--- src/rtl/cim_seq_pkg.sv ---
// Shared types and helpers for the CIM layer-chain sequencer.
package cim_seq_pkg;

  typedef enum logic [1:0] {
    IDLE      = 2'd0,
    COMPUTE   = 2'd1,
    WAIT_NEXT = 2'd2,
    FUNC      = 2'd3
  } layer_state_t;

  // Layer 0 can hold one image in its input token and another in its datapath,
  // so peak occupancy is num_layers+2; size the counter so that value fits.
  function automatic int inflight_w(input int num_layers);
    return $clog2(num_layers + 3);
  endfunction

endpackage

--- src/rtl/cim_layer_slot.sv ---
// One layer of the chain: input token, layer FSM, registered start/func pulses.
// With SEQ_PERF_CNT_EN defined the slot also exposes a WAIT_NEXT flag.
//
// state     | meaning
// IDLE      | layer empty, waiting for its input token
// COMPUTE   | CIM array running, waiting for layer_done
// WAIT_NEXT | result held, waiting for the downstream buffer to be free
// FUNC      | function unit writing result onward, waiting for func_done
module cim_layer_slot
  import cim_seq_pkg::*;
(
  input  logic clk,
  input  logic rst,
  input  logic set_tok,
  input  logic next_free,
  input  logic layer_done,
  input  logic func_done,
  output logic tok,
  output logic start,
  output logic func_start,
  output logic busy,
  output logic fire
`ifdef SEQ_PERF_CNT_EN
  ,
  output logic waiting
`endif
);

  layer_state_t state, state_nxt;
  logic         tok_nxt;
  logic         start_nxt;
  logic         func_start_nxt;

  always_comb begin
    state_nxt      = state;
    tok_nxt        = tok | set_tok;
    start_nxt      = 1'b0;
    func_start_nxt = 1'b0;
    fire           = 1'b0;
    case (state)
      IDLE: begin
        if (tok) begin
          state_nxt = COMPUTE;
          tok_nxt   = set_tok;
          start_nxt = 1'b1;
        end
      end
      COMPUTE: begin
        if (layer_done) state_nxt = WAIT_NEXT;
      end
      WAIT_NEXT: begin
        if (next_free) begin
          state_nxt      = FUNC;
          func_start_nxt = 1'b1;
        end
      end
      FUNC: begin
        if (func_done) begin
          state_nxt = IDLE;
          fire      = 1'b1;
        end
      end
      default: state_nxt = IDLE;
    endcase
  end

  always_ff @(posedge clk) begin
    if (rst) begin
      state      <= IDLE;
      tok        <= 1'b0;
      start      <= 1'b0;
      func_start <= 1'b0;
      busy       <= 1'b0;
    end else begin
      state      <= state_nxt;
      tok        <= tok_nxt;
      start      <= start_nxt;
      func_start <= func_start_nxt;
      busy       <= (state_nxt != IDLE);
    end
  end

`ifdef SEQ_PERF_CNT_EN
  assign waiting = (state == WAIT_NEXT);
`endif

endmodule

--- src/rtl/cim_layer_sequencer.sv ---
// Handshake sequencer for a chain of CIM layers: image/result handshakes, counters.
// Defining SEQ_PERF_CNT_EN adds the o_stall_cycles performance counter.
module cim_layer_sequencer
  import cim_seq_pkg::*;
#(
  parameter int NUM_LAYERS = 5,
  parameter int PIPELINED  = 1,
  parameter int CNT_W      = 16
) (
  input  logic                                clk,
  input  logic                                rst,
  input  logic                                i_img_valid,
  output logic                                o_img_ready,
  output logic [NUM_LAYERS-1:0]               o_start,
  input  logic [NUM_LAYERS-1:0]               i_layer_done,
  output logic [NUM_LAYERS-1:0]               o_func_start,
  input  logic [NUM_LAYERS-1:0]               i_func_done,
  output logic                                o_result_valid,
  input  logic                                i_result_ready,
  output logic [NUM_LAYERS-1:0]               o_busy,
  output logic [inflight_w(NUM_LAYERS)-1:0]   o_in_flight,
  output logic [CNT_W-1:0]                    o_img_count
`ifdef SEQ_PERF_CNT_EN
  ,
  output logic [CNT_W-1:0]                    o_stall_cycles
`endif
);

  logic [NUM_LAYERS-1:0] tok;
  logic [NUM_LAYERS-1:0] fire;
  logic [NUM_LAYERS-1:0] set_tok;
  logic [NUM_LAYERS-1:0] next_free;
  logic                  img_hs;
  logic                  res_hs;
`ifdef SEQ_PERF_CNT_EN
  logic [NUM_LAYERS-1:0] waiting;
`endif

  assign o_img_ready = !tok[0] && ((PIPELINED != 0) || (o_in_flight == '0));
  assign img_hs      = i_img_valid && o_img_ready;
  assign res_hs      = o_result_valid && i_result_ready;

  for (genvar g = 0; g < NUM_LAYERS; g++) begin : g_layer
    if (g == 0) begin : g_src
      assign set_tok[g] = img_hs;
    end else begin : g_src
      assign set_tok[g] = fire[g-1];
    end

    // The output slot is judged on registered o_result_valid, costing one
    // bubble when a result is consumed and the next is ready to move in.
    if (g == NUM_LAYERS - 1) begin : g_dst
      assign next_free[g] = !o_result_valid;
    end else begin : g_dst
      assign next_free[g] = !o_busy[g+1] && !tok[g+1];
    end

    cim_layer_slot u_slot (
      .clk        (clk),
      .rst        (rst),
      .set_tok    (set_tok[g]),
      .next_free  (next_free[g]),
      .layer_done (i_layer_done[g]),
      .func_done  (i_func_done[g]),
      .tok        (tok[g]),
      .start      (o_start[g]),
      .func_start (o_func_start[g]),
      .busy       (o_busy[g]),
      .fire       (fire[g])
`ifdef SEQ_PERF_CNT_EN
      ,
      .waiting    (waiting[g])
`endif
    );
  end

  always_ff @(posedge clk) begin
    if (rst) begin
      o_result_valid <= 1'b0;
      o_in_flight    <= '0;
      o_img_count    <= '0;
    end else begin
      if (fire[NUM_LAYERS-1]) o_result_valid <= 1'b1;
      else if (res_hs)        o_result_valid <= 1'b0;

      case ({img_hs, res_hs})
        2'b10:   o_in_flight <= o_in_flight + 1'b1;
        2'b01:   o_in_flight <= o_in_flight - 1'b1;
        default: o_in_flight <= o_in_flight;
      endcase

      if (res_hs) o_img_count <= o_img_count + 1'b1;
    end
  end

`ifdef SEQ_PERF_CNT_EN
  always_ff @(posedge clk) begin
    if (rst) begin
      o_stall_cycles <= '0;
    end else if ((|waiting) && (o_stall_cycles != '1)) begin
      o_stall_cycles <= o_stall_cycles + 1'b1;
    end
  end
`endif

endmodule

--- config.mk ---
export PLATFORM = ihp-sg13g2
export DESIGN_NAME = cim_layer_sequencer
export DESIGN_NICKNAME = d
export VERILOG_FILES = /design/src/rtl/cim_seq_pkg.sv /design/src/rtl/cim_layer_slot.sv /design/src/rtl/cim_layer_sequencer.sv
export SDC_FILE = /design/constraint.sdc
export NUM_CORES = 1
export LEC_CHECK = 0
export ABC_AREA = 1
export BUFFER_PORTS_ARGS = -buffer_cell sg13g2_buf_2
export CORE_MARGIN = 20
export CORE_UTILIZATION = 49
export CTS_CLUSTER_SIZE = 5
export DETAILED_ROUTE_END_ITERATION = 6
export PLACE_DENSITY = 0.79
export SETUP_SLACK_MARGIN = 0.15
export SYNTH_ARGS = -nofsm -noshare
export SYNTH_HDL_FRONTEND = slang
export SYNTH_SLANG_ARGS = --single-unit
--- constraint.sdc ---
create_clock -name clk -period 1.38 [get_ports clk]
set_input_delay 0.138 -clock clk [delete_from_list [all_inputs] [get_ports clk]]
set_output_delay 0.138 -clock clk [all_outputs]
set_load 0.01 [all_outputs]
--- ihp-sg13g2_excerpts/config.mk ---
# Excerpt of ihp-sg13g2/config.mk
# The design's config.mk overrides what is set with ?=.
export DONT_USE_CELLS += \
sg13g2_lgcp_1 \
sg13g2_sighold \
sg13g2_slgcp_1 \
sg13g2_dfrbp_2
export IO_PLACER_V ?= Metal2
export IO_PLACER_H ?= Metal3
export MIN_ROUTING_LAYER    ?= Metal2
export MAX_ROUTING_LAYER    ?= Metal5
--- ihp-sg13g2_excerpts/tech.lef ---
# Excerpt of ihp-sg13g2/lef/sg13g2_tech.lef
LAYER Metal1
  TYPE ROUTING ;
  DIRECTION HORIZONTAL ;
  PITCH 0.42 ;
  WIDTH 0.16 ;
END Metal1
LAYER Metal2
  TYPE ROUTING ;
  DIRECTION VERTICAL ;
  PITCH 0.48 ;
  WIDTH 0.20 ;
END Metal2
LAYER Metal3
  TYPE ROUTING ;
  DIRECTION HORIZONTAL ;
  PITCH 0.42 ;
  WIDTH 0.20 ;
END Metal3
LAYER Metal4
  TYPE ROUTING ;
  DIRECTION VERTICAL ;
  PITCH 0.48 ;
  WIDTH 0.20 ;
END Metal4
LAYER Metal5
  TYPE ROUTING ;
  DIRECTION HORIZONTAL ;
  PITCH 0.42 ;
  WIDTH 0.20 ;
END Metal5
# Excerpt of ihp-sg13g2/lef/sg13g2_stdcell.lef
SITE CoreSite
  CLASS CORE ;
  SIZE 0.48 BY 3.78 ;
END CoreSite
--- ihp-sg13g2_excerpts/setRC.tcl ---
# Excerpt of ihp-sg13g2/setRC.tcl
# Resistance in kohm and capacitance in pF, per um of wire. Final timing uses extracted values instead.
set_layer_rc -layer Metal2 -resistance 2.53519E-03 -capacitance 1.69121E-04
set_layer_rc -layer Metal3 -resistance 1.54329E-03 -capacitance 1.82832E-04
set_layer_rc -layer Metal4 -resistance 6.31424E-04 -capacitance 1.66454E-04
set_layer_rc -layer Metal5 -resistance 6.84051E-04 -capacitance 8.57431E-05
set_wire_rc -signal -resistance 2.07259E-03 -capacitance 1.73072E-04
set_wire_rc -clock -resistance 2.48603E-03 -capacitance 1.44812E-04
--- ihp-sg13g2_excerpts/cells.lib ---
/* Parts of the Liberty data used for synthesis and timing (excerpt, values as in the source). It
   holds, for a selection of cell families, the type with the most total area after synthesis of the
   first run. It also covers part of the worst setup path after layout of the first run. Some of
   that path's arcs have their delay table, in full. Other cells, attributes and tables are omitted.
   */
/* ihp-sg13g2/lib/sg13g2_stdcell_typ_1p20V_25C.lib */
library (sg13g2_stdcell_typ_1p20V_25C) {
  delay_model : table_lookup;
  capacitive_load_unit (1,pf);
  leakage_power_unit : "1pW";
  time_unit : "1ns";
  voltage_unit : "1V";
  input_threshold_pct_fall : 50;
  input_threshold_pct_rise : 50;
  nom_temperature : 25;
  nom_voltage : 1.2;
  output_threshold_pct_fall : 50;
  output_threshold_pct_rise : 50;
  slew_lower_threshold_pct_fall : 20;
  slew_lower_threshold_pct_rise : 20;
  slew_upper_threshold_pct_fall : 80;
  slew_upper_threshold_pct_rise : 80;
  operating_conditions (sg13g2_stdcell_typ_1p20V_25C) {
    process : 1;
    temperature : 25;
    voltage : 1.2;
  }
  lu_table_template (TIMING_DELAY_7x7ds1) {
    variable_1 : input_net_transition;
    variable_2 : total_output_net_capacitance;
  }
  cell (sg13g2_a21oi_1) {
    area : 9.072;
    cell_leakage_power : 114.477;
    pin (Y) {
      direction : "output";
      function : "!((A1*A2)+B1)";
    }
    pin (A1) {
      direction : "input";
      capacitance : 0.00301392;
    }
    pin (A2) {
      direction : "input";
      capacitance : 0.00304949;
    }
    pin (B1) {
      direction : "input";
      capacitance : 0.00287829;
    }
  }
  cell (sg13g2_dfrbpq_1) {
    area : 48.9888;
    cell_leakage_power : 510.516;
    pin (Q) {
      direction : "output";
      function : "IQ";
    }
    pin (CLK) {
      direction : "input";
      capacitance : 0.00276968;
    }
    pin (D) {
      direction : "input";
      capacitance : 0.00141962;
    }
    pin (RESET_B) {
      direction : "input";
      capacitance : 0.00508666;
    }
    ff (IQ,IQN) {
      clear : "RESET_B'";
      clocked_on : "CLK";
      next_state : "D";
    }
  }
  cell (sg13g2_dfrbpq_2) {
    area : 50.8032;
    pin (Q) {
      direction : "output";
      function : "IQ";
      timing () {
        related_pin : "CLK";
        timing_sense : non_unate;
        timing_type : rising_edge;
        cell_rise (TIMING_DELAY_7x7ds1) {
          index_1 ("0.0186, 0.0966, 0.174, 0.3294, 0.6408, 1.263, 2.5074");
          index_2 ("0.001, 0.0468, 0.078, 0.1296, 0.216, 0.36, 0.6");
          values ( \
            "0.167479, 0.239245, 0.282804, 0.354412, 0.474129, 0.673521, 1.006", \
            "0.205028, 0.276785, 0.320311, 0.392013, 0.511729, 0.711206, 1.04357", \
            "0.230715, 0.302456, 0.345941, 0.417511, 0.537241, 0.736556, 1.0695", \
            "0.269105, 0.340814, 0.384362, 0.455974, 0.575667, 0.774967, 1.10725", \
            "0.3243, 0.396061, 0.439583, 0.511148, 0.630938, 0.830225, 1.16242", \
            "0.400433, 0.47233, 0.515871, 0.587529, 0.707205, 0.906748, 1.23883", \
            "0.502744, 0.575123, 0.618683, 0.690349, 0.810033, 1.00941, 1.34157" \
          );
        }
      }
    }
    pin (CLK) {
      direction : "input";
      capacitance : 0.00277906;
    }
    pin (D) {
      direction : "input";
      capacitance : 0.00142328;
    }
    pin (RESET_B) {
      direction : "input";
      capacitance : 0.00513072;
    }
    ff (IQ,IQN) {
      clear : "RESET_B'";
      clocked_on : "CLK";
      next_state : "D";
    }
  }
  cell (sg13g2_nand4_1) {
    area : 10.8864;
    pin (Y) {
      direction : "output";
      function : "!(A*B*C*D)";
      timing () {
        related_pin : "A";
        timing_sense : negative_unate;
        timing_type : combinational;
        cell_fall (TIMING_DELAY_7x7ds1) {
          index_1 ("0.0186, 0.0966, 0.174, 0.3294, 0.6408, 1.263, 2.5074");
          index_2 ("0.001, 0.0234, 0.039, 0.0648, 0.108, 0.18, 0.3");
          values ( \
            "0.0571422, 0.23621, 0.358715, 0.560983, 0.899797, 1.46363, 2.40448", \
            "0.0832838, 0.269501, 0.392465, 0.595222, 0.934148, 1.49842, 2.43911", \
            "0.101703, 0.302745, 0.426483, 0.629321, 0.968394, 1.53301, 2.47339", \
            "0.128065, 0.362824, 0.492718, 0.69756, 1.03638, 1.60097, 2.54196", \
            "0.166688, 0.458366, 0.607765, 0.829731, 1.17673, 1.74079, 2.68016", \
            "0.222943, 0.598115, 0.783269, 1.04512, 1.43144, 2.02012, 2.9652", \
            "0.306275, 0.798252, 1.03454, 1.36326, 1.83016, 2.50546, 3.51282" \
          );
        }
      }
    }
    pin (A) {
      direction : "input";
      capacitance : 0.00287103;
    }
    pin (B) {
      direction : "input";
      capacitance : 0.00301034;
    }
    pin (C) {
      direction : "input";
      capacitance : 0.00302907;
    }
    pin (D) {
      direction : "input";
      capacitance : 0.00299934;
    }
  }
  cell (sg13g2_nor2_1) {
    area : 7.2576;
    cell_leakage_power : 82.9235;
    pin (Y) {
      direction : "output";
      function : "!(A+B)";
    }
    pin (A) {
      direction : "input";
      capacitance : 0.00304068;
    }
    pin (B) {
      direction : "input";
      capacitance : 0.00291906;
    }
  }
  cell (sg13g2_nor3_2) {
    area : 16.3296;
    pin (Y) {
      direction : "output";
      function : "!(A+B+C)";
      timing () {
        related_pin : "C";
        timing_sense : negative_unate;
        timing_type : combinational;
        cell_rise (TIMING_DELAY_7x7ds1) {
          index_1 ("0.0186, 0.0966, 0.174, 0.3294, 0.6408, 1.263, 2.5074");
          index_2 ("0.001, 0.0468, 0.078, 0.1296, 0.216, 0.36, 0.6");
          values ( \
            "0.0462979, 0.253526, 0.390759, 0.617562, 0.997037, 1.62928, 2.68308", \
            "0.0695274, 0.282839, 0.420789, 0.648393, 1.02916, 1.66096, 2.71514", \
            "0.0837911, 0.313448, 0.451341, 0.678827, 1.05892, 1.69223, 2.74592", \
            "0.103388, 0.372808, 0.514885, 0.74282, 1.1224, 1.75539, 2.80949", \
            "0.131708, 0.469908, 0.631673, 0.872589, 1.25616, 1.88833, 2.94145", \
            "0.171893, 0.606864, 0.806901, 1.08925, 1.50625, 2.1514, 3.20189", \
            "0.229713, 0.794729, 1.05377, 1.40776, 1.91268, 2.63493, 3.73142" \
          );
        }
      }
    }
    pin (A) {
      direction : "input";
      capacitance : 0.00575969;
    }
    pin (B) {
      direction : "input";
      capacitance : 0.0057518;
    }
    pin (C) {
      direction : "input";
      capacitance : 0.00557185;
    }
  }
}
After elaboration in Yosys (flattened, before gate mapping)
Cells that the tools add are included.
- add/sub/neg operators: 3
- equality and inequality tests: 17
- mux-type cells: 58
- bitwise operators: 15
- reduce and logical (&&, ||, !) cells: 37
- operators with widths (operator ; number):
    $mux 2 ; 20
    $pmux 2 s4 ; 5
    $mux 1 ; 32
    $eq 2x2->1 const B ; 11
    $reduce_or 2->1 ; 10
    $add 16x1->16 const B ; 1
    $reduce_bool 2->1 ; 7
    $eq 2x1->1 const B ; 6
    $logic_not 2->1 ; 5
    $not 1->1 ; 10
    $logic_not 1->1 ; 9
    $logic_and 1x1->1 ; 6
    $pmux 3 s2 ; 1
    $or 1x1->1 ; 5
    $add 3x1->3 const B ; 1
    $sub 3x1->3 const B ; 1
- bits in registers: 50
- input bits: 14
- output and inout bits: 36
- word-level logic and storage cells: 158

Depth between registers and ports, before layout
Gate-level depths: netlist of the first run.
- word-level depth: 5
- gate-level depth with buffers: 10
- depth with buffers taken out: 10

By module
From an unflattened synthesis of the first run, not the netlist that was laid out.
- cells, all modules: 270
- area total of the unflattened synthesis: 4380.0 um^2
- by module, submodules not included (module ; instances ; cells an instance ; area each (um^2) ; sequential area each (um^2)):
    cim_layer_slot ; 5 ; 31 ; 524.4 ; 293.9
    cim_layer_sequencer ; 1 ; 115 ; 1758.2 ; 979.8

Worst setup path after synthesis of the first run
No wires, ideal clock.
- path type: flip-flop to flip-flop
- start: reg o_result_valid
- end: reg o_img_count[15]
- setup time: 0.119 ns
- arrival time: 1.290 ns
- required time: 1.261 ns
- path slack: -0.029 ns
- cell stages (with the launch flop): 10
- buffers on the path: 0
- period minus slack after synthesis: 1.409 ns
- cell sequence: dfrbpq_1 nand2_2 nor2_2 nand4_1 nor3_2 nand4_1 nor3_2 nand3_1 nand2b_2 nor2b_2
- cells in the longest elaborated chain, start to end: 1
- RTL lines (what ; line ; text):
    from (decl) ; cim_layer_sequencer.sv:18 ; output logic o_result_valid,
    from (signal assigned) ; cim_layer_sequencer.sv:79 ; o_result_valid <= 1'b0;
    from (signal assigned) ; cim_layer_sequencer.sv:83 ; if (fire[NUM_LAYERS-1]) o_result_valid <= 1'b1;
    from (signal assigned) ; cim_layer_sequencer.sv:84 ; else if (res_hs) o_result_valid <= 1'b0;
    $logic_and 1x1->1 ; cim_layer_sequencer.sv:41 ; assign res_hs = o_result_valid && i_result_ready;
    to (signal assigned) ; cim_layer_sequencer.sv:92 ; if (res_hs) o_img_count <= o_img_count + 1'b1;
    to (decl) ; cim_layer_sequencer.sv:22 ; output logic [CNT_W-1:0] o_img_count
Every way passes these cells.
A chain may end at the register's enable or synchronous reset.

Worst setup path after layout of the first run
- start: reg o_img_count[0]
- end: reg o_img_count[14]
- cells in the longest elaborated chain, start to end: 1
- RTL lines (what ; line):
    $add 16x1->16 ; cim_layer_sequencer.sv:92
Every way passes these cells.

Use of the excerpt's cells after synthesis of the first run
- instances and area (library cell ; number ; total area (um^2)):
    dfrbpq_1 ; 50 ; 2449.4
    nor2_1 ; 38 ; 275.8
    a21oi_1 ; 21 ; 190.5
    nor3_2 ; 3 ; 49.0
    nand4_1 ; 3 ; 32.7
    other types (19) ; 136 ; 1099.5
    total ; 251 ; 4096.9

Worst setup path after layout of the first run, arc by arc
Loads are pin plus wire capacitance. Wire resistance can move a delay away from a plain table lookup.
- path type: flip-flop to flip-flop
- launch clock arrival: 0.2272 ns
- arcs (library cell ; arc ; edges ; input wire delay (ns) ; input transition (ns) ; load capacitance (pF) ; cell delay (ns)):
    dfrbpq_2 ; CLK -> Q ; rise -> rise ; 0.0000 ; 0.0490 ; 0.0100 ; 0.1962
    nand2_2 ; B -> Y ; rise -> fall ; 0.0001 ; 0.0348 ; 0.0074 ; 0.0528
    nor2_2 ; A -> Y ; fall -> rise ; 0.0001 ; 0.0360 ; 0.0094 ; 0.0704
    nand4_1 ; A -> Y ; rise -> fall ; 0.0001 ; 0.0582 ; 0.0090 ; 0.1356
    nor3_2 ; C -> Y ; fall -> rise ; 0.0000 ; 0.1380 ; 0.0098 ; 0.1200
    nand4_1 ; A -> Y ; rise -> fall ; 0.0001 ; 0.1103 ; 0.0090 ; 0.1535
    nor3_2 ; C -> Y ; fall -> rise ; 0.0001 ; 0.1384 ; 0.0218 ; 0.1781
    nand3_1 ; A -> Y ; rise -> fall ; 0.0005 ; 0.1770 ; 0.0105 ; 0.1573
    buf_1 ; A -> X ; fall -> fall ; 0.0000 ; 0.1283 ; 0.0050 ; 0.1038
    nand2_1 ; A -> Y ; fall -> rise ; 0.0000 ; 0.0287 ; 0.0036 ; 0.0331
    nor2_1 ; B -> Y ; rise -> fall ; 0.0000 ; 0.0498 ; 0.0026 ; 0.0348
- arrival time: 1.4640 ns
- required time: 1.4977 ns
- path slack: 0.0336 ns

==> results summary, run 1 <==
The run finished with clean final reports. The largest individual stage delay along the critical path comes from the cell sg13g2_dfrbpq_2. The startpoint type of the worst setup path is a flip-flop. The multi-input logic area came out at 1380 um^2.

By count the netlist is led by 50 x sg13g2_dfrbpq_1, 38 x sg13g2_nor2_1, 29 x sg13g2_inv_1. Among all flip-flop cells after synthesis, the most frequent one is sg13g2_dfrbpq_1. The Metal4 track demand over resource is 0. The initial antenna violation count came out at 0. The total net switching power is between 0.3 and 0.4 mW.

By area the synthesized netlist is led by sg13g2_dfrbpq_1 60%, sg13g2_nor2_1 6.7%, sg13g2_a21oi_1 4.7%. At the pin with the least slew margin, the transition time is 0.180 ns. The busiest layer in global routing is Metal2. The max-slew violation total from the final report is 0. The die is 131 um tall. The flip-flop and latch count after synthesis is 50. The mean instance size in the synthesized netlist came out at about 16 um^2. The remaining antenna violation count came out at 0. Once routing completed, OpenROAD measured the worst setup slack at between 0.03 and 0.04 ns.

The synthesized cell area is 4100 um^2. STA classifies the critical path endpoint as a flip-flop. Between clock sinks in the finished design, the worst skew comes to 0.00424 ns. The repair_antennas step left the layout with diodes totalling 0. The buffer cell driving the clock tree root is sg13g2_buf_4. Summing all flip-flop and latch instances after layout gives between 2000 and 2500 um^2. After detailed routing, the average wire length per cell comes to 19.1 um.

The layout cell share with drive strength beyond 1 is 0.228. The row count came out at 23. The via count of the first global-routing pass is 1868. The worst-case register-to-register setup slack is about 0.034 ns. The worst hold path belongs to the class in2reg. The wire length of the first global-routing pass is 11200 um. The portion of synthesized cell area occupied by the leading cell type is 0.598. The post-route DRC violation count is 0. In this run the most critical hold path is launched from rst. The synthesized design spends more area on one cell type than any other, namely sg13g2_dfrbpq_1. The number of hold violations in the final report is 0.

The overall power consumption came out at 2.66 mW. The largest net degree at the start of global routing came out at 9. The routed length on Metal2 came out at slightly above 4000 um.

No sink is reached through more buffers than the 2 on the longest clock path. The clock input transition at the sequential cells of the worst setup and hold paths is ~0.05 ns. The detailed router finished its first iteration with 80 violations.

The sequential cell area fraction in the yosys report came out at 0.598. The total negative slack for setup checks is 0 ns. Data on the critical path is required at its endpoint by 1.50 ns. The final cycle utilization of the critical path is 0.976. The number of fill cells is 391. The timing-limited maximum frequency came out at 743 MHz.

TritonCTS built the clock tree. The number of vias after detailed routing is 1813. The origin of the critical flop-to-flop path is o_img_count[0]. The region available for standard cell placement spans 7930 um^2. The number of tap cells inserted is 0. At the later pin of the worst-skew pair, clock insertion delay measures 0.23 ns. OpenSTA, run right after detailed placement, puts the worst setup slack at 0.0135 ns. The half-perimeter wire length of the detailed placement result came out at 5460 um. The clock network fraction of design power is 0.213.

The tool flagged a number of max-cap violations equal to 0. The number of cells on the worst hold path is 2. The quantity of hold-fixing buffers added after cts is 0. The number of nets in the final layout came out at roughly 380. The number of instances in the synthesized netlist came out at between 200 and 300.

Port buffering added 49 buffers. The number of failing setup endpoints in the final timing report is 0. The sum of Metal4 wire segment lengths after detailed routing is 65 um. For this run, global-route usage on Metal2 was measured as 0.153. The analysis attributes to cell leakage a power of 199 nW.

The initial cell density of the core is 0.517. The relative area change from synthesis to final layout came out at 25.9%. The leftover overflow at the end of global routing came out at 0. The clock drives 50 sinks.

The cell count of the worst reg-to-reg path is 10. The post-layout minimum cycle time came out at 1.35 ns. Synthesis instantiated 24 different standard cells from the library. The width of the die came out at 131 um.

The yosys synthesis warning count is 1. The share of total power dissipated in combinational logic is 0.038. The arrival time of the worst setup path is 1.46 ns. The fraction of power consumed by sequential logic is 0.749. The number of detailed-routing iterations run before antenna repair is 4.

In this run the critical register-to-register path is captured at o_img_count[14]. Detailed routing placed a total of 2830 um of wire on Metal3. By startpoint and endpoint, the worst setup path is classified as reg2reg. The largest fanout of any net on the critical path came out at 5. The total routed wirelength came out at approximately 7000 um.

After detailed routing, the number of vias per cell comes to between 4 and 5. The count of pins on the block boundary is 50. The internal power component is around 2.3 mW. Setup repair after global routing could not meet its margin everywhere. The max-fanout violation count is 0.

The worst hold path terminates at o_img_count[2]. The switching share of total power came out at 0.146. In the global route stage, Metal3 resource usage came out at 0.0847.

The placer congestion estimate came out at 0.497. The relative slew slack is 0.928. The full die area is 17300 um^2. The signal on the critical path passes through nand2_2, nor2_2, nand4_1, nor3_2, nand4_1, nor3_2, nand3_1, buf_1, nand2_1, nor2_1. The power per cell area came out at 516 nW/um^2. The number of H-tree levels is 3.

The cell with the most instances after synthesis is sg13g2_dfrbpq_1. Clock tree synthesis inserted a total of 9 buffers. The maximum VDD drop is 3.67 mV. The total global-route track usage came out at 0.0572. On the worst path, the slowest cell contributes a delay of 0.20 ns.
[final cells by class]
type / count / share of cell area
Sequential cell: 50 / 0.476
Multi-Input combinational cell: 151 / 0.268
Timing Repair Buffer: 74 / 0.122
Tie cell: 50 / 0.0703
Inverter: 29 / 0.0317
Clock buffer: 9 / 0.0253
Clock inverter: 6 / 0.00633
[flip-flops by register name, indices dropped and copies added, names as in the netlist]
register,flops
g_layer.u_slot.tok,5
g_layer.u_slot.func_start,5
o_result_valid,1
o_in_flight,3
g_layer.u_slot.start,5
g_layer.u_slot.state,10
g_layer.u_slot.busy,5
o_img_count,16
[cell usage in the layout, fill, tap and decap left out, drive strengths merged]
cell / instances
buf: 83
tiehi: 50
dfrbpq: 50
nor2: 39
inv: 35
nand2: 26
nor3: 22
a21oi: 21
nand3: 9
o21ai: 9
nand2b: 7
and2: 4
nand4: 3
a21o: 3
xnor2: 2
a221oi: 2
nor2b: 2
nand3b: 1
nor4: 1
[power groups by stage]
stage          Sequential, mW  Combinational [mW]  Clock, mW
6_report                 2.00               0.101      0.567
3_3_place_gp             2.02              0.0962          0
4_1_cts                  1.99              0.0987      0.585
2_1_floorplan            2.02              0.0612          0
3_5_place_dp             2.02              0.0986          0
5_1_grt                  1.99               0.114      0.637
[layer usage]
layer	part of all wire	up-vias
Metal5	0	-
Metal4	0.0092	0
Metal3	0.40	21
Metal2	0.59	769
Metal1	-	1023
[worst max path at each step]
| stage | start | end | slack (ns) |
|---|---|---|---|
| 2_1_floorplan | o_result_valid | o_img_count[15] | 0.008 |
| 3_3_place_gp | i_result_ready | o_img_count[15] | 0.08 |
| 3_5_place_dp | i_result_ready | o_img_count[15] | 0.01 |
| 4_1_cts | o_img_count[0] | o_img_count[15] | 0.01 |
| 5_1_grt | o_img_count[0] | o_img_count[14] | -0.1 |
| 6_report | o_img_count[0] | o_img_count[14] | 0.03 |
[logic make-up (layout without fill, tap and decap cells)]
kind of cell,count (synthesis),after routing,synth area share
flip-flops,50,50,0.598
buffers and inverters,49,118,0.0740
AND/OR/NAND/NOR,114,114,0.236
AO/OA/AOI/OAI,35,35,0.0828
other,1,50,0.00177
XOR/XNOR,2,2,0.00709
[worst max-delay path, delay by kind of cell (launching register included)]
kind	cells	cell delay (ns)
AND/OR/NAND/NOR	9	0.93
flip-flops	1	0.20
buffers and inverters	1	0.10
[through the flow]
step	cell area [um^2]	cells	hold slack (ns)	util
after floorplan	4450	300	0.265	-
after global placement	4830	340	0.276	0.610
after detailed placement	4830	340	0.296	0.610
after CTS	5030	359	0.0750	0.634
after global routing	5160	369	0.0682	0.651
final	5160	369	0.0765	0.651
[what timing repair did]
action                                 4_1_cts  5_1_grt
gates resized for setup                      2       15
pin swaps                                    6        7
setup buffers                                4       10
endpoints found under the hold margin        0        0
setup endpoints to repair                    4        8
(Power assumes the default switching activity.)
==> run 2: changes to the inputs <==
- CTS_BUF_LIST: unset -> sg13g2_buf_8 sg13g2_buf_16
- PLACE_DENSITY: 0.79 -> 0.77
- SETUP_SLACK_MARGIN: 0.15 -> 0.5
==> run 2 against run 1 <==
Hold slack better by 0.071 ns; critical path depth is the same; clock power is 50% higher; fmax down 2.8%; sequential cell count stayed put; power grew 11%; largest power group unchanged; sequential share of layout area fell by 3.0 points; sequential power about the same; clock skew decreased by 0.0012 ns; critical path type unchanged; design area up 6.7%; the run now ends with negative setup slack unresolved; routed wire length grew 13%; final cell count is 5.4% higher.
==> results summary, run 2 (synthesized netlist as in run 1, its figures left out) <==
The slowest stage of the critical path belongs to the cell sg13g2_dfrbpq_2. The initial cell density of the core came out at 0.517. The fraction of power consumed by sequential logic is 0.677.

The number of vias per cell is 5.01. The area taken by flip-flops and latches came out at 2450 um^2. The detail route stage leaves a number of antenna-violating nets equal to 0. The number of port buffers is 49. For this design the ratio of total power to cell area is around 540 nW/um^2. The number of H-tree levels came out at 3. The number of flip-flops in the largest register came out at 16. The average routed wire per standard cell came out at ~20 um. The timing-limited maximum frequency is 722 MHz.

The leftover overflow at the end of global routing came out at 0. The flow ran to the end, but the final reports show violations. The largest net degree at the start of global routing is 9. In the global route stage, overall resource usage came out at 0.0598. Ranked by flip-flop count, first place goes to o_img_count. The TritonCTS buffer count is 9. The wire length on Metal3 is 2970 um.

The delay of the slowest cell on the worst path came out at 0.19 ns. The via count of the first global-routing pass came out at 1916. The deepest clock path buffer count is 2. Summed over all nets, the half-perimeter wirelength after detailed placement is 5410 um. Setup slack on the critical path of the routed design comes to -0.00532 ns. The final cycle utilization of the critical path is 1.00. For this floorplan the total number of well-tap instances is 0. The class of the tightest hold or removal check is in2reg.

The placeable core area came out at about 7900 um^2. The max-slew violation total from the final report came to 0. The max-fanout violation count is 0. The width of the die came out at about 130 um. The total negative slack for setup checks is -0.00532 ns. The relative area change from synthesis to final layout came out at 34.3%. The arrival time of the worst setup path came out at approximately 1.4 ns. The critical path class is reg2reg. The startpoint type of the worst setup path is a flip-flop.

The final instance count without filler cells came out at a little under 400. Wire segments on Metal4 add up to 143 um in the final route. The total routed wirelength came out at 7940 um. Setup repair after global routing could not meet its margin everywhere. The most common library cell in the layout ignoring fill and taps is sg13g2_buf_2.

The layout cell share with drive strength beyond 1 is 0.267. The detailed router finished its first iteration with 124 violations. The total net switching power came out at 0.435 mW. The endpoint required time on the critical path is roughly 1.4 ns. The largest fanout of any net on the critical path came out at 4. The number of antenna diodes in the final layout is 0. For this design, the sink count on the clock tree is 50. The endpoint class of the critical path is a flip-flop. Summed over all cells, the static leakage comes to ~180 nW. The switching share of total power came out at 0.147.

The count of maximum capacitance violations came out at 0. The number of nets in the final layout is 399. The congestion estimate from routability-driven global placement came to 0.496. The number of vias after detailed routing came out at 1950.

The first detailed-routing pass ran for 4 iterations. The number of failing setup endpoints in the final timing report is 1. The tree is rooted in a sg13g2_buf_8. The quantity of hold-fixing buffers added after cts is 0. The CTS tree is done.

The tightest hold path in the finished design has a slack of between 0.1 and 0.15 ns. The multi-input logic area came out at 1440 um^2. The first global-routing pass estimated 11600 um of wire.

The part of the power in combinational logic is 0.036. The worst-margin pin slew came out at ~0.24 ns. The post-route DRC violation count is 0. Once placement completed, the tool counted placed cells totaling 341. The clock input transition at the sequential cells of the worst setup and hold paths is 0.03 ns. The maximum VDD drop came out at 4.18 mV.

The vertical extent of the die came out at 131 um. Leaving out fill and tap cells, the most frequent cells in the layout are 55 x sg13g2_buf_2, 50 x sg13g2_tiehi, 47 x sg13g2_dfrbpq_1. The initial antenna violation count is 0. The clock network fraction of design power is 0.287. The count of pins on the block boundary came out at 50. The clock arrives with 0.00309 ns of skew. The later pin in the worst-skew pair is clocked with a latency of 0.17 ns. The number of hold violations in the final report is 0. After detailed routing, the wire length on Metal2 is 4830 um. The worst-case register-to-register setup slack came out at -0.005 ns. The relative slew slack is 0.906. The row count is 23. The largest registers in the layout are o_img_count: 16 flops, g_layer.u_slot.state: 10 flops. The full die area came out at ~17000 um^2. The final reports fail on negative setup slack. The internal power component came out at 2.52 mW. The worst path in the final design needs a cycle of 1.39 ns, including I/O delays and setup.

The number of fill cells came out at 379. Timing analysis after detailed placement gives a worst setup slack of -0.0124 ns. The critical path goes through nand2_2, nor2_2, nand4_1, nor3_2, nand4_1, nor3_2, buf_1, and2_1, buf_1, nor3_1.
run 2: cell types whose count changed in the layout (fill, tap and decap cells not counted), sizes merged:
| cell | before | now |
|---|---|---|
| buf | 83 | 103 |
run 2: power groups by stage:
stage | clock network [mW] | registers, mW | logic [mW]
2_1_floorplan | 0 | 2.02 | 0.0612
3_3_place_gp | 0 | 2.02 | 0.0961
3_5_place_dp | 0 | 2.02 | 0.0987
4_1_cts | 0.865 | 2.00 | 0.100
5_1_grt | 0.922 | 2.00 | 0.119
6_report | 0.850 | 2.00 | 0.105
run 2: area by class of cell:
cell class / count / share of cell area
clock buffers: 9 / 0.0386
clock inverters: 6 / 0.00593
inverters: 29 / 0.0310
multi-input cells: 151 / 0.261
flip-flops and latches: 50 / 0.446
tie cells: 50 / 0.0659
repair buffers: 94 / 0.151
run 2: metrics by stage:
step | instance area (um^2) | util | total power, mW
floorplan | 4460 | - | 2.08
global placement | 4850 | 0.611 | 2.12
detailed placement | 4850 | 0.611 | 2.12
CTS | 5270 | 0.664 | 2.97
global route | 5500 | 0.694 | 3.04
finish | 5500 | 0.694 | 2.96
run 2: what timing repair did:
| action | in CTS | in global routing |
|---|---|---|
| setup buffers | 19 | 14 |
| pin swaps | 7 | 10 |
| cloned | 0 | 0 |
| resized for setup | 8 | 30 |
| endpoints found under the setup margin | 15 | 19 |
run 2: layer usage:
metal / part of all wire / GRT usage
Metal3: 0.37 / 0.0882
Metal4: 0.018 / 0
Metal5: 0 / 0
Metal2: 0.61 / 0.160
run 2: path summary, 6_finish.rpt:
kind / startpoint / end / depth (start not counted)
max: o_result_valid / o_img_count[12] / 10
min: rst / o_img_count[4] / 2
max reg2reg: o_result_valid / o_img_count[12] / 10
min reg2reg: o_in_flight[2] / o_in_flight[2] / 1
run 2: critical path, delay by kind of cell, from the launching register on:
kind          cells  cell delay, ns
buf+inv           2            0.20
flops             1            0.19
simple gates      8            0.89
==> run 3: changes to the inputs <==
- CORE_UTILIZATION: 49 -> 50
- CTS_BUF_LIST: sg13g2_buf_8 sg13g2_buf_16 -> sg13g2_buf_8
- PLACE_DENSITY: 0.77 -> 0.79
==> run 3 against run 2 <==
The flow still finishes with violations (negative setup slack); die area down 1.4%; critical path depth up 8; critical endpoint is now o_img_count[4]; final cell count up 3.3%; highest routed layer unchanged; sequential share of layout area is 1.1 points lower; via count increased by 7.1%; largest cell class unchanged.
==> results summary, run 3 (synthesized netlist as in run 1, its figures left out) <==
The run finished, with violations left. The checks that failed: negative setup slack. For the pin with the worst max-slew slack, the measured transition is 0.219 ns. The worst setup path is launched from a flip-flop. The post-layout minimum cycle time came out at 1.47 ns. The later-pin clock latency in the skew report is 0.17 ns. The largest registers in the layout are o_img_count: 16 flops, g_layer.u_slot.state: 10 flops. The pre-CTS setup slack came out at -0.00200 ns. The count of pins on the block boundary came out at 50.

TritonCTS built the clock tree. The largest net degree at the start of global routing is 9. In the global route stage, Metal4 resource usage came out at 0.000827.

The first-iteration detailed-routing DRC count came out at 114. The number of H-tree levels came out at 3. The busiest layer in global routing is Metal2.

The relative slew slack is 0.913. Static timing analysis puts the maximum clock frequency at 678 MHz. The number of detailed-routing iterations run before antenna repair came out at 4. The placer congestion estimate is 0.522.

The endpoint required time on the critical path came out at 1.42 ns. The floorplan step defined a die boundary enclosing 17000 um^2. The deepest clock path buffer count is 2. The number of hold violations in the final report is 0. The worst hold path belongs to the class in2reg. The final cycle utilization of the critical path came out at 1.07. The count of maximum capacitance violations came out at 0. The number of vias after detailed routing came out at ~2100. Tap insertion was completed with 0 tapcells.

Leaving out fill and tap cells, the most frequent cells in the layout are 61 x sg13g2_buf_2, 50 x sg13g2_tiehi, 47 x sg13g2_dfrbpq_1. The clock net in this run drives a total of 50 sinks. The register with the most flip-flops in the final layout is o_img_count. The initial cell density of the core came out at 0.522. The leftover overflow at the end of global routing came out at 0.

Once detail routing completed, the nets flagged for antenna violations numbered 0. After floorplanning, the core was divided into 23 placement rows. On the final layout, the worst clock skew is 0.00162 ns.

The buffer cell driving the clock tree root is sg13g2_buf_8. The first global-routing pass estimated between 10000 and 15000 um of wire. The leakage power of the design came out at 177 nW. The worst setup path is captured at a flip-flop. In the global route stage, Metal3 resource usage came out at 0.0846. The maximum VDD drop came out at 4.50 mV.

The average routed wire per standard cell came out at 20.9 um. The max-fanout violation count was 0. The placeable core area is between 7000 and 8000 um^2. The most common library cell in the layout ignoring fill and taps is sg13g2_buf_2. The via count of the first global-routing pass came out at between 1500 and 2000. The total negative slack for setup checks is -0.543 ns. The max-slew violation total from the final report is 0.

The number of nets in the final layout is 412. The width of the die is roughly 130 um. After detailed routing, the number of vias per cell comes to 5.19. The antenna cell count came out at 0.

The half-perimeter wire length of the detailed placement result is 5500 um. During placement, the flow inserted port buffers numbering 49. The initial antenna violation count is 0.

The quantity of hold-fixing buffers added after cts came out at 0. Once routing completed, OpenROAD measured the worst setup slack at -0.0943 ns. The number of failing setup endpoints in the final timing report is 9.

The power per cell area came out at 526 nW/um^2. The post-route DRC violation count is 0. The total global-route track usage came out at 0.0646. The clock input transition at the sequential cells of the worst setup and hold paths is 0.03 ns. The relative area change from synthesis to final layout is 37.6%.

The layout cell share with drive strength beyond 1 is 0.281. The arrival time of the worst setup path is 1.52 ns. The total routed wirelength came out at 8380 um. The register with the most flip-flops in the layout has 16 of them.

The routing usage on Metal2 came out at 0.187. The critical path in this run is classified as reg2reg. The largest fanout of any net on the critical path came out at 3. The vertical extent of the die came out at 131 um. The number of clock buffers added by TritonCTS is 9.

Setup repair after global routing could not meet its margin everywhere. Measured on the finished design, the core utilization comes to 0.719.
[run 3: final cells by class]
cell class	count	area, um^2
inverters	29	171
repair buffers	107	953
multi-input cells	151	1450
clock inverters	6	32.7
flip-flops and latches	50	2450
fillers	339	2210
tie cells	50	363
clock buffers	9	212
[run 3: worst max-delay path, cell delays in order, from the launching register on]
cell and delay, ns:
sg13g2_dfrbpq_2 0.20, sg13g2_nand2_2 0.07, sg13g2_nor2_2 0.09, sg13g2_buf_1 0.08, sg13g2_buf_1 0.06, sg13g2_buf_1 0.07
sg13g2_buf_1 0.06, sg13g2_buf_1 0.07, sg13g2_buf_1 0.07, sg13g2_buf_1 0.07, sg13g2_buf_1 0.07, sg13g2_buf_1 0.07
sg13g2_buf_2 0.08, sg13g2_nand2_2 0.05, sg13g2_inv_2 0.04, sg13g2_nand2_2 0.05, sg13g2_inv_2 0.04, sg13g2_nor2_2 0.03
sg13g2_nor3_2 0.09
[run 3: path summary, 6_finish.rpt]
path / start / endpoint / slack, ns / cells after the start
worst max-delay path: o_result_valid / o_img_count[4] / -0.09 / 18
worst min-delay path: rst / o_img_count[13] / 0.14 / 2
worst max register to register: o_result_valid / o_img_count[4] / -0.09 / 18
worst min register to register: o_in_flight[2] / o_in_flight[2] / 0.29 / 1
[run 3: timing repair]
| action | CTS | global route |
|---|---|---|
| resized for setup | 20 | 28 |
| setup endpoints to repair | 15 | 18 |
| pin swaps | 9 | 13 |
| setup buffers | 37 | 8 |
[run 3: routing by layer]
metal	wire, um	up-vias
Metal5	0	-
Metal4	473	0
Metal3	3060	78
Metal2	4850	917
Metal1	-	1093
[run 3: per-stage QoR]
stage	instance area (um^2)	instances	hold WS, ns	total power [mW]
3_3_place_gp	4860	342	0.275	2.12
6_report	5640	402	0.145	2.97
5_1_grt	5640	402	0.137	3.06
4_1_cts	5450	394	0.137	2.98
3_5_place_dp	4860	342	0.290	2.12
2_1_floorplan	4460	300	0.265	2.08
[run 3: report_power, final]
part / switching (mW) / total (mW) / internal, mW
combinational: 0.0674 / 0.108 / 0.0404
sequential: 0.0132 / 2.00 / 1.99
clock: 0.360 / 0.853 / 0.493
total: 0.440 / 2.97 / 2.52
